[src/rtl/tmr_seq_ctrl.sv]
// Sequencer for a TMR calculator: capture, wait LATENCY, vote-check, retry via resync; result strobe LATENCY+3 cycles after start.
// No backpressure: start is taken only while ready=1 (never queued), and results are one-cycle strobes with no stall path.
module tmr_seq_ctrl #(
    parameter int LATENCY    = 2,
    parameter int MAX_RETRY  = 2,
    parameter int RST_CYCLES = 4,
    parameter int CNT_W      = 8
) (
    input  logic                    clk,
    input  logic                    rst,
    input  logic                    start,
    output logic                    ready,
    output logic                    capture_en,
    output logic                    calc_rst,
    input  logic signed [15:0]      psi_in,
    input  logic signed [15:0]      theta_in,
    input  logic                    mismatch_in,
    input  logic                    uncor_in,
    output logic signed [15:0]      omega_psi,
    output logic signed [15:0]      omega_theta,
    output logic                    out_valid,
    output logic                    out_error,
    output logic                    fault_sticky,
    output logic [CNT_W-1:0]        corr_cnt,
    output logic [CNT_W-1:0]        uncor_cnt,
    input  logic                    clr_cnt
);

    typedef enum logic [2:0] {
        S_IDLE,
        S_CAPTURE,
        S_WAIT,
        S_CHECK,
        S_RESYNC
    } state_t;

    state_t     state_q;
    state_t     state_d;
    logic [3:0] wait_cnt;
    logic [2:0] retry_cnt;
    logic       in_check;
    logic       exhausted;
    logic       deliver;
    logic       corr_inc;
    logic       uncor_inc;

    assign in_check  = (state_q == S_CHECK);
    assign exhausted = (retry_cnt == 3'(MAX_RETRY));
    assign deliver   = in_check && (!uncor_in || exhausted);
    assign corr_inc  = in_check && !uncor_in && mismatch_in;
    assign uncor_inc = in_check && uncor_in;

    always_ff @(posedge clk or negedge rst) begin
        if (!rst) begin
            state_q <= S_IDLE;
        end else begin
            state_q <= state_d;
        end
    end

    // Leaving RESYNC with retry_cnt=0 means the retry budget was spent
    // (the exhaustion path clears it); any live retry has retry_cnt>=1.
    always_comb begin
        state_d = state_q;
        case (state_q)
            S_IDLE:    if (start) state_d = S_CAPTURE;
            S_CAPTURE: state_d = S_WAIT;
            S_WAIT:    if (wait_cnt == 4'd1) state_d = S_CHECK;
            S_CHECK:   state_d = uncor_in ? S_RESYNC : S_IDLE;
            S_RESYNC:  if (wait_cnt == 4'd1) state_d = (retry_cnt == 3'd0) ? S_IDLE : S_CAPTURE;
            default:   state_d = S_IDLE;
        endcase
    end

    always_comb begin
        ready      = 1'b0;
        capture_en = 1'b0;
        calc_rst   = 1'b0;
        case (state_q)
            S_IDLE:    ready      = 1'b1;
            S_CAPTURE: capture_en = 1'b1;
            S_RESYNC:  calc_rst   = 1'b1;
            default:   ;
        endcase
    end

    // One down-counter times both the calculator latency and the resync pulse.
    always_ff @(posedge clk or negedge rst) begin
        if (!rst) begin
            wait_cnt <= 4'd0;
        end else begin
            case (state_q)
                S_CAPTURE: wait_cnt <= 4'(LATENCY);
                S_CHECK:   wait_cnt <= 4'(RST_CYCLES);
                S_WAIT, S_RESYNC: if (wait_cnt != 4'd0) wait_cnt <= wait_cnt - 4'd1;
                default:   wait_cnt <= wait_cnt;
            endcase
        end
    end

    always_ff @(posedge clk or negedge rst) begin
        if (!rst) begin
            retry_cnt <= 3'd0;
        end else if (in_check) begin
            if (!uncor_in || exhausted) begin
                retry_cnt <= 3'd0;
            end else begin
                retry_cnt <= retry_cnt + 3'd1;
            end
        end
    end

    always_ff @(posedge clk or negedge rst) begin
        if (!rst) begin
            out_valid   <= 1'b0;
            out_error   <= 1'b0;
            omega_psi   <= '0;
            omega_theta <= '0;
        end else begin
            out_valid <= deliver;
            out_error <= deliver && uncor_in;
            if (deliver) begin
                omega_psi   <= psi_in;
                omega_theta <= theta_in;
            end
        end
    end

    // clr_cnt takes priority over any same-cycle increment or fault set.
    always_ff @(posedge clk or negedge rst) begin
        if (!rst) begin
            corr_cnt     <= '0;
            uncor_cnt    <= '0;
            fault_sticky <= 1'b0;
        end else if (clr_cnt) begin
            corr_cnt     <= '0;
            uncor_cnt    <= '0;
            fault_sticky <= 1'b0;
        end else begin
            if (corr_inc && (corr_cnt != '1)) begin
                corr_cnt <= corr_cnt + 1'b1;
            end
            if (uncor_inc && (uncor_cnt != '1)) begin
                uncor_cnt <= uncor_cnt + 1'b1;
            end
            if (uncor_inc && exhausted) begin
                fault_sticky <= 1'b1;
            end
        end
    end

endmodule

[config.mk]
export PLATFORM = asap7
export DESIGN_NAME = tmr_seq_ctrl
export DESIGN_NICKNAME = d
export VERILOG_FILES = /design/src/rtl/tmr_seq_ctrl.sv
export SDC_FILE = /design/constraint.sdc
export NUM_CORES = 1
export LEC_CHECK = 0
export ABC_AREA = 0
export BUFFER_PORTS_ARGS = -buffer_cell BUFx4_ASAP7_75t_R
export CAP_MARGIN = 0
export CORE_ASPECT_RATIO = 1.75
export CORE_MARGIN = 1
export CORE_UTILIZATION = 30
export CORNER = BC
export CTS_BUF_LIST = BUFx8_ASAP7_75t_R
export DETAILED_ROUTE_END_ITERATION = 10
export PLACE_DENSITY_LB_ADDON = 0.1
export SETUP_SLACK_MARGIN = 15.0
export SYNTH_ARGS = -nofsm -noshare
export SYNTH_HDL_FRONTEND = slang
export SYNTH_SLANG_ARGS = --single-unit
[constraint.sdc]
# times in ps, capacitances in fF
create_clock -name clk -period 210 [get_ports clk]
set_input_delay 10.5 -clock clk [delete_from_list [all_inputs] [get_ports clk]]
set_output_delay 10.5 -clock clk [all_outputs]
set_load 1 [all_outputs]
==> results.sh, run 1 <==
export IMPL_outcome="finished with violations"
export IMPL_min_path_type="input pin to asynchronous set/reset pin"
export IMPL_power_leakage_uw=0.03083
export IMPL_synth_area_top_cells="DFFASRHQNx1, NOR2x1, INVx1"
export IMPL_whs_ps=-3.955
export IMPL_crit_path_start="state_q[2]"
export IMPL_ant_nets=0
export IMPL_synth_avg_cell_area_um2=0.1422
export IMPL_layout_common_cells="BUFx4, INVx1, DFFASRHQNx1, TIEHIx1, BUFx2"
export IMPL_avgViaCountPerCell=5.174
export IMPL_stdcell_area_um2=63.74
export IMPL_tns_ps=0
export IMPL_comb_power_share=0.469
export IMPL_clockBufferDepth=2
export IMPL_p_int_uw=1394
export IMPL_seq_area_frac_synth=0.5333
export IMPL_synth_area_um2=43.36
export IMPL_core_rowCount=58
export IMPL_clkSlewWorstSetupHoldPaths_ps=11
export IMPL_clock_sinks=61
export IMPL_yosys_warnings=1
export IMPL_crit_path_start_kind="flip-flop"
export IMPL_power_density_nw_per_um2=32640
export IMPL_wl_m3_um=441
export IMPL_path_class="flip-flop to flip-flop"
export IMPL_yosys_area_top_type="DFFASRHQNx1"
export IMPL_clock_latency_ps=39
export IMPL_synthFlopType="DFFASRHQNx1"
export IMPL_p_switching_uw=686.5
export IMPL_syn_to_final_growth_pct=47.01
export IMPL_skew_ps=2.295
export IMPL_r2r_slack_ps=19
export IMPL_swShare=0.3299
export IMPL_slew_headroom=0.5919
export IMPL_tightestPinTransition_ps=130.6
export IMPL_async_flop_share=1.000
export IMPL_vdd_drop_max_uv=7236
export IMPL_drt_iter0_markers=77
export IMPL_die_w_um=11.09
export IMPL_grt_pass1_vias=3308
export IMPL_post_dp_cell_area_um2=58.13
export IMPL_vias=3249
export IMPL_globalRouteOverflowTotal=0
export IMPL_arrival_ps=226
export IMPL_grtUsageTotal=0.05776
export IMPL_root_buffer="BUFx8"
export IMPL_setup_violations=0
export IMPL_hold_viol=1
export IMPL_fin_cells=628
export IMPL_rsz0062_at_grt="true"
export IMPL_wl_m2_um=334
export IMPL_fillCellCount=778
export IMPL_gp_congestion=0.5278
export IMPL_die_y_um=17.90
export IMPL_ys_ff_latch=61
export IMPL_synthCells=305
export IMPL_maxCapViolations=0
export IMPL_fin_crit_sh=0.9101
export IMPL_clock_fmax_mhz=5232
export IMPL_worstPathMaxFanout=32
export IMPL_dp_hpwl_um=651.5
export IMPL_core_area_um2=141.2
export IMPL_slew_viol_final=0
export IMPL_grt_pass1_wl_mm=1.503
export IMPL_drc=0
export IMPL_h_tree_depth=3
export IMPL_io_buffers=91
export IMPL_cts_buffers=9
export IMPL_final_common_cell="BUFx4"
export IMPL_yosys_area_top_type_share=0.5333
export IMPL_synth_cell_types=28
export IMPL_wl_m4_um=71
export IMPL_endpoint_kind="flip-flop"
export IMPL_dpl_cell_count=566
export IMPL_drt_total_wl_um=897
export IMPL_cp_required_ps=245
export IMPL_grt_start_max_net_pins=62
export IMPL_firstDrtPassIters=2
export IMPL_final_nets=546
export IMPL_cts_tree="built"
export IMPL_layout_drive_gt1_share=0.3848
export IMPL_violations="hold timing"
export IMPL_wl_per_cell_um=1.428
export IMPL_power_share_clock=0.188
export IMPL_r2r_start="state_q[2]"
export IMPL_diodes=0
export IMPL_start_util=0.3070
export IMPL_seq_power_share=0.343
export IMPL_fin_crit_ps=191.1
export IMPL_ios=92
export IMPL_dieArea_um2=198.5
-- path summary, 6_finish.rpt --
kind / endpoint / cells after the start
max in group asynchronous: omega_psi[0] / 2
hold reg to reg: retry_cnt[2] / 1
setup / recovery: omega_psi[11] / 6
min in group clk: omega_theta[14] / 3
hold / removal: omega_psi[14] / 2
setup reg to reg: omega_psi[11] / 6
-- layout make-up --
cell class,count,area (um2),area share
inverter,65,2.887,0.04529
tie,61,2.668,0.04186
clock buffer,10,1.750,0.02745
sequential,61,23.12,0.3628
tap,116,3.383,0.05306
timing repair buffer,146,13.63,0.2139
multi-input combinational,164,15.98,0.2507
clock inverter,5,0.3208,0.005032
-- cells in the mapped netlist (4+ instances only) --
cell,number
AND2x2,7
AND3x1,11
AO21x1,26
AO21x2,8
AOI21x1,4
BUFx2,6
BUFx3,4
DFFASRHQNx1,61
INVx1,64
NAND2x1,11
NOR2x1,41
OA211x2,5
OA21x2,6
OAI21x1,8
OR3x1,11
OR4x1,9
XNOR2x1,4
-- timing repair --
| item | in CTS | in global routing |
|---|---|---|
| hold endpoints to repair | 68 | 2 |
| setup buffers | 0 | 3 |
| endpoints found under the setup margin | 0 | 30 |
| hold buffers | 42 | 2 |
| gates resized for setup | 0 | 2 |
-- flip-flops by register name (all words and copies together), names as in the netlist --
signal	cells
wait_cnt	4
omega_psi	16
out_error	1
retry_cnt	3
fault_sticky	1
corr_cnt	8
out_valid	1
state_q	3
uncor_cnt	8
omega_theta	16
-- per-layer routing --
metal | vias to the layer above | part of all wire | GRT usage
M1 | 1293 | - | -
M2 | 1753 | 0.37 | 0.1176
M3 | 148 | 0.49 | 0.1159
M4 | 55 | 0.079 | 0.02280
M5 | 0 | 0.056 | 0.02768
M6 | 0 | 0 | 0
M7 | - | 0 | 0
-- through the flow --
step           total power, uW    util  setup slack, ps
2_1_floorplan             1366       -            20.95
3_3_place_gp              1672  0.4116            21.35
3_5_place_dp              1677  0.4116            20.06
4_1_cts                   2090  0.4480            18.49
5_1_grt                   2172  0.4514            12.55
6_report                  2081  0.4514            18.87
-- kinds of logic after synthesis --
kind of cell           after synthesis  share of synthesized area
XOR/XNOR                             8                    0.03093
other                                1                   0.001009
AO/OA/AOI/OAI                       58                     0.1338
buffers and inverters               79                    0.09751
AND/OR/NAND/NOR                     98                     0.2034
flip-flops                          61                     0.5333
-- worst max-delay path, stage by stage (launching register included) --
cell and delay (ps):
DFFASRHQNx1 50, INVx4 12, OR3x2 32, AOI21x1 23
BUFx6f 27, NOR2x1 12, AO21x1 18
-- power groups by stage --
stage	Clock, uW	Sequential, uW	Combinational, uW
2_1_floorplan	0	698	667
3_3_place_gp	0	724	949
3_5_place_dp	0	722	955
4_1_cts	400	715	976
5_1_grt	415	725	1030
6_report	392	714	975
(Power assumes the default switching activity.)
==> inputs of run 2 (changes only) <==
--- a/config.mk
+++ b/config.mk
@@ -14,6 +14,7 @@
 export CORNER = BC
 export CTS_BUF_LIST = BUFx8_ASAP7_75t_R
 export DETAILED_ROUTE_END_ITERATION = 10
+export HOLD_SLACK_MARGIN = 6.0
 export PLACE_DENSITY_LB_ADDON = 0.1
 export SETUP_SLACK_MARGIN = 15.0
 export SYNTH_ARGS = -nofsm -noshare
==> run 2 against run 1 <==
Net effect: the flow now finishes without violations; sequential share of layout area shrank 1.1 points; clock skew about the same; maximum frequency down 0.29%; via count up 3.0%; register-to-register slack is essentially flat; power increased by 0.57%; hold slack better by 11 ps; sequential power about the same; utilization rose by 1.4 points; clock power about the same; cell count increased by 4.3%; flip-flop and latch count unchanged; largest cell class unchanged; largest power group unchanged.
==> results.sh, run 2 (synthesis results as in run 1) <==
export IMPL_outcome="complete, no violations"
export IMPL_clock_fmax_mhz=5217
export IMPL_arrival_ps=226
export IMPL_clkSlewWorstSetupHoldPaths_ps=11
export IMPL_core_area_um2=141.2
export IMPL_fin_crit_sh=0.9128
export IMPL_power_density_nw_per_um2=31840
export IMPL_hold_viol=0
export IMPL_slew_viol_final=0
export IMPL_ios=92
export IMPL_firstDrtPassIters=2
export IMPL_utilization=0.4653
export IMPL_root_buffer="BUFx8"
export IMPL_clockBufferDepth=2
export IMPL_maxCapViolations=0
export IMPL_rsz0062_at_grt="true"
export IMPL_drc=0
export IMPL_dp_hpwl_um=651.5
export IMPL_fin_crit_ps=191.7
export IMPL_cts_buffers=9
export IMPL_slowest_stage="DFFASRHQNx1"
export IMPL_crit_path_start_kind="flip-flop"
export IMPL_avgViaCountPerCell=5.111
export IMPL_diodes=0
export IMPL_final_nets=573
export IMPL_grt_start_max_net_pins=47
export IMPL_grt_pass1_wl_mm=1.551
export IMPL_start_util=0.3070
export IMPL_io_buffers=91
export IMPL_cp_cell_sequence="INVx4 -> OR3x2 -> AOI21x1 -> BUFx6f -> NOR2x1 -> AO21x1"
export IMPL_endpoint_kind="flip-flop"
export IMPL_grtUsageTotal=0.05921
export IMPL_clock_sinks=61
export IMPL_dieArea_um2=198.5
export IMPL_grt_pass1_vias=3443
export IMPL_wl_m2_um=339
export IMPL_h_tree_depth=3
export IMPL_core_rowCount=58
export IMPL_gp_congestion=0.5278
export IMPL_r2r_end="omega_psi[11]"
export IMPL_drt_total_wl_um=919
export IMPL_rr_worst_depth=6
export IMPL_drt_iter0_markers=74
export IMPL_worstPathMaxFanout=32
export IMPL_wl_m4_um=70
export IMPL_whs_ps=7.100
export IMPL_clock_latency_ps=39
export IMPL_path_class="flip-flop to flip-flop"
export IMPL_ant_nets=0
export IMPL_tns_ps=0
export IMPL_syn_to_final_growth_pct=51.55
export IMPL_cp_required_ps=245
export IMPL_layout_common_cells="BUFx4, BUFx2, INVx1, DFFASRHQNx1, TIEHIx1"
export IMPL_r2r_slack_ps=18
export IMPL_wl_per_cell_um=1.403
export IMPL_slew_headroom=0.6742
export IMPL_vdd_drop_max_uv=7299
export IMPL_top_regs="omega_psi x16, omega_theta x16"
export IMPL_setup_violations=0
export IMPL_die_y_um=17.90
export IMPL_skew_ps=2.298
export IMPL_wl_m3_um=460
export IMPL_min_path_type="input pin to asynchronous set/reset pin"
export IMPL_tightestPinTransition_ps=104.3
export IMPL_r2r_start="state_q[2]"
export IMPL_layout_drive_gt1_share=0.4156
export IMPL_power_leakage_uw=0.03200
export IMPL_die_w_um=11.09
export IMPL_final_common_cell="BUFx4"
export IMPL_total_power_uw=2092
export IMPL_globalRouteOverflowTotal=0
export IMPL_vias=3348
export IMPL_cpPeakStageDelay_ps=50
export IMPL_cts_tree="built"
-- run 2: cell count changes in the layout (fill, tap and decap cells not counted) --
cell / change
BUFx2: +27
-- run 2: power by group --
group / leakage, uW / internal, uW / switching [uW]
Clock: 0.00172 / 223 / 169
Combinational: 0.0236 / 585 / 402
Sequential: 0.00669 / 594 / 120
Total: 0.0320 / 1400 / 690
-- run 2: metal layers --
metal	part of all wire	global-route usage
M5	0.053	0.02706
M3	0.50	0.1200
M7	0	0
M2	0.37	0.1213
M6	0	0
M4	0.076	0.02219
-- run 2: worst max-delay path, delay by kind of cell (launching register included) --
family | cells | cell delay (ps)
DFF | 1 | 50
and+or+nand+nor | 2 | 44
AOI/OAI and AO/OA | 2 | 41
buffers and inverters | 2 | 39
-- run 2: worst max path at each step --
| stage | from | endpoint | slack [ps] | cells after the start |
|---|---|---|---|---|
| 3_5_place_dp | state_q[2] | omega_psi[11] | 20 | 6 |
| 4_1_cts | state_q[2] | uncor_cnt[3] | 18 | 5 |
| 3_3_place_gp | state_q[2] | corr_cnt[5] | 21 | 5 |
| 2_1_floorplan | state_q[2] | corr_cnt[5] | 21 | 6 |
| 5_1_grt | state_q[2] | omega_psi[15] | 13 | 6 |
| 6_report | state_q[2] | omega_psi[11] | 18 | 6 |
-- run 2: through the flow --
| stage | worst slack [ps] | std cells | instance area (um2) |
|---|---|---|---|
| after detailed placement | 20.06 | 566 | 58.13 |
| after global placement | 21.35 | 566 | 58.13 |
| after global routing | 12.55 | 655 | 65.71 |
| after floorplan | 20.95 | 365 | 45.99 |
| final | 18.31 | 655 | 65.71 |
| after CTS | 18.49 | 652 | 65.38 |
-- run 2: what timing repair did --
action                     CTS  global route
hold endpoints to repair    97             0
setup buffers                0             3
hold buffers                71             0
setup endpoints to repair    0            30
gates resized for setup      0             2
-- run 2: layout make-up --
type                            count  area, um2
Clock buffer                       10      1.750
Clock inverter                      5     0.3208
Fill cell                         789      75.51
Inverter                           65      2.887
Multi-Input combinational cell    164      15.98
Sequential cell                    61      23.12
Tap cell                          116      3.383
Tie cell                           61      2.668
Timing Repair Buffer              173      15.60
==> inputs of run 3 (changes only) <==
--- a/config.mk
+++ b/config.mk
@@ -5,7 +5,7 @@
 export SDC_FILE = /design/constraint.sdc
 export NUM_CORES = 1
 export LEC_CHECK = 0
-export ABC_AREA = 0
+export ABC_AREA = 1
 export BUFFER_PORTS_ARGS = -buffer_cell BUFx4_ASAP7_75t_R
 export CAP_MARGIN = 0
 export CORE_ASPECT_RATIO = 1.75
@@ -14,6 +14,7 @@
 export CORNER = BC
 export CTS_BUF_LIST = BUFx8_ASAP7_75t_R
 export DETAILED_ROUTE_END_ITERATION = 10
+export GPL_ROUTABILITY_DRIVEN = 0
 export HOLD_SLACK_MARGIN = 6.0
 export PLACE_DENSITY_LB_ADDON = 0.1
 export SETUP_SLACK_MARGIN = 15.0
==> run 3 against run 2 <==
Net effect: critical path depth is 1 higher; die area increased by 12%; combinational power up 16%; register-to-register slack gained 2 ps; hold slack better by 0.43 ps; cell count is 8.9% higher; largest power group unchanged.
==> results.sh, run 3 <==
export IMPL_outcome="complete, no violations"
export IMPL_grt_start_max_net_pins=49
export IMPL_yosys_warnings=1
export IMPL_slew_headroom=0.6654
export IMPL_endpoint_kind="flip-flop"
export IMPL_final_nets=622
export IMPL_drc=0
export IMPL_top_regs="omega_psi x16, omega_theta x16"
export IMPL_clock_fmax_mhz=5281
export IMPL_clock_sinks=61
export IMPL_cp_required_ps=236
export IMPL_ios=92
export IMPL_syn_to_final_growth_pct=46.15
export IMPL_comb_power_share=0.493
export IMPL_seq_area_frac_synth=0.4665
export IMPL_setup_violations=0
export IMPL_async_flop_share=1.000
export IMPL_hold_viol=0
export IMPL_root_buffer="BUFx8"
export IMPL_clock_latency_ps=40
export IMPL_worstPathMaxFanout=5
export IMPL_p_int_uw=1398
export IMPL_layout_common_cells="BUFx4, BUFx2, INVx1, DFFASRHQNx1, TIEHIx1"
export IMPL_swShare=0.3938
export IMPL_path_class="flip-flop to flip-flop"
export IMPL_arrival_ps=216
export IMPL_wl_per_cell_um=1.411
export IMPL_clkSlewWorstSetupHoldPaths_ps=12
export IMPL_yosys_cell_count_top_type="INVx1"
export IMPL_fin_crit_ps=189.4
export IMPL_synth_cell_types=29
export IMPL_vias=3652
export IMPL_dieArea_um2=222.7
export IMPL_power_density_nw_per_um2=31840
export IMPL_core_area_um2=161.8
export IMPL_utilization=0.4477
export IMPL_skew_ps=2.045
export IMPL_crit_path_start_kind="flip-flop"
export IMPL_synth_area_um2=49.57
export IMPL_synth_area_top_cells="DFFASRHQNx1, OAI21x1, NAND2x1"
export IMPL_cts_tree="built"
export IMPL_layout_drive_gt1_share=0.3922
export IMPL_ant_nets=0
export IMPL_seq_power_share=0.334
export IMPL_p_switching_uw=908.4
export IMPL_synthCells=348
export IMPL_fin_crit_sh=0.9017
export IMPL_drt_total_wl_mm=1.006
export IMPL_firstDrtPassIters=2
export IMPL_drt_iter0_markers=33
export IMPL_grtUsageTotal=0.05914
export IMPL_h_tree_depth=3
export IMPL_power_leakage_uw=0.03633
export IMPL_grt_pass1_vias=3775
export IMPL_ys_ff_latch=61
export IMPL_core_rowCount=62
export IMPL_synth_commonest_cells="INVx1, DFFASRHQNx1, NAND2x1"
export IMPL_avgViaCountPerCell=5.122
export IMPL_cts_buffers=9
export IMPL_clockBufferDepth=2
export IMPL_die_y_um=19.01
export IMPL_yosys_area_top_type_share=0.4665
export IMPL_globalRouteOverflowTotal=0
export IMPL_slew_viol_final=0
export IMPL_dp_hpwl_um=778.4
export IMPL_io_buffers=91
export IMPL_rsz0062_at_grt="true"
export IMPL_power_share_clock=0.173
export IMPL_start_util=0.3064
export IMPL_tightestPinTransition_ps=107.1
export IMPL_min_path_type="input pin to flip-flop"
export IMPL_maxCapViolations=0
export IMPL_die_w_um=11.72
export IMPL_synthFlopType="DFFASRHQNx1"
export IMPL_yosys_area_top_type="DFFASRHQNx1"
export IMPL_diodes=0
export IMPL_grt_pass1_wl_mm=1.699
export IMPL_final_common_cell="BUFx4"
export IMPL_vdd_drop_max_uv=8667
export IMPL_tns_ps=0
export IMPL_synth_avg_cell_area_um2=0.1424
-- run 3: area by class of cell --
type | count | area (um2)
Fill cell | 896 | 89.36
Multi-Input combinational cell | 204 | 21.77
Clock buffer | 9 | 1.575
Sequential cell | 61 | 23.12
Tap cell | 124 | 3.616
Timing Repair Buffer | 178 | 16.10
Clock inverter | 7 | 0.5249
Inverter | 69 | 3.076
Tie cell | 61 | 2.668
-- run 3: kinds of logic after synthesis --
kind of cell           count (synthesis)  share of synthesized area
AO/OA/AOI/OAI                         75                     0.1703
XOR/XNOR                               6                    0.01941
buffers and inverters                 82                    0.09471
flip-flops                            61                     0.4665
other                                  1                  0.0008824
AND/OR/NAND/NOR                      123                     0.2482
-- run 3: power groups by stage --
stage               clock, uW  combinational [uW]  sequential, uW
floorplan                   0                 790             755
global placement            0                1100             782
detailed placement          0                1110             779
CTS                       406                1130             774
global route              421                1200             782
finish                    399                1140             771
-- run 3: timing repair --
item / CTS / global route
hold buffers: 69 / 0
setup buffers: 0 / 7
endpoints found under the hold margin: 99 / 0
resized for setup: 0 / 2
setup endpoints to repair: 0 / 18
-- run 3: per-stage QoR --
stage | hold WS [ps] | cells | setup WS, ps | power [uW] | cell area (um2)
after floorplan | -6.404 | 408 | 27.91 | 1545 | 52.20
after global placement | 30.87 | 621 | 18.79 | 1882 | 64.62
after detailed placement | 30.81 | 621 | 17.66 | 1886 | 64.62
after CTS | 7.302 | 706 | 15.57 | 2314 | 71.75
after global routing | 7.509 | 713 | 12.91 | 2402 | 72.45
final | 7.531 | 713 | 20.64 | 2307 | 72.45
-- run 3: worst max-delay path, cell delays in order, from the launching register on --
cell         delay, ps
DFFASRHQNx1         49
BUFx3               22
NAND2x1             14
NOR2x1              23
NOR2x2              19
NAND3x1             25
AOI21x1             11
NOR2x1               9
-- run 3: path summary, 6_finish.rpt --
kind                            startpoint               to  slack (ps)  depth (start not counted)
min reg2reg                omega_theta[14]  omega_theta[14]          38                          1
max                             state_q[0]      wait_cnt[2]          21                          7
min                                  start       state_q[2]           8                          4
max reg2reg                     state_q[0]      wait_cnt[2]          21                          7
max in group asynchronous              rst   omega_theta[7]         145                          4
min in group asynchronous              rst     uncor_cnt[2]           9                          3
-- run 3: routing by layer --
metal | wire [um] | share of wire | GRT usage | vias up
M1 | - | - | - | 1471
M2 | 334 | 0.33 | 0.1028 | 1982
M3 | 544 | 0.54 | 0.1318 | 143
M4 | 80 | 0.080 | 0.02732 | 56
M5 | 47 | 0.047 | 0.02517 | 0
M6 | 0 | 0 | 0 | 0
M7 | 0 | 0 | 0 | -
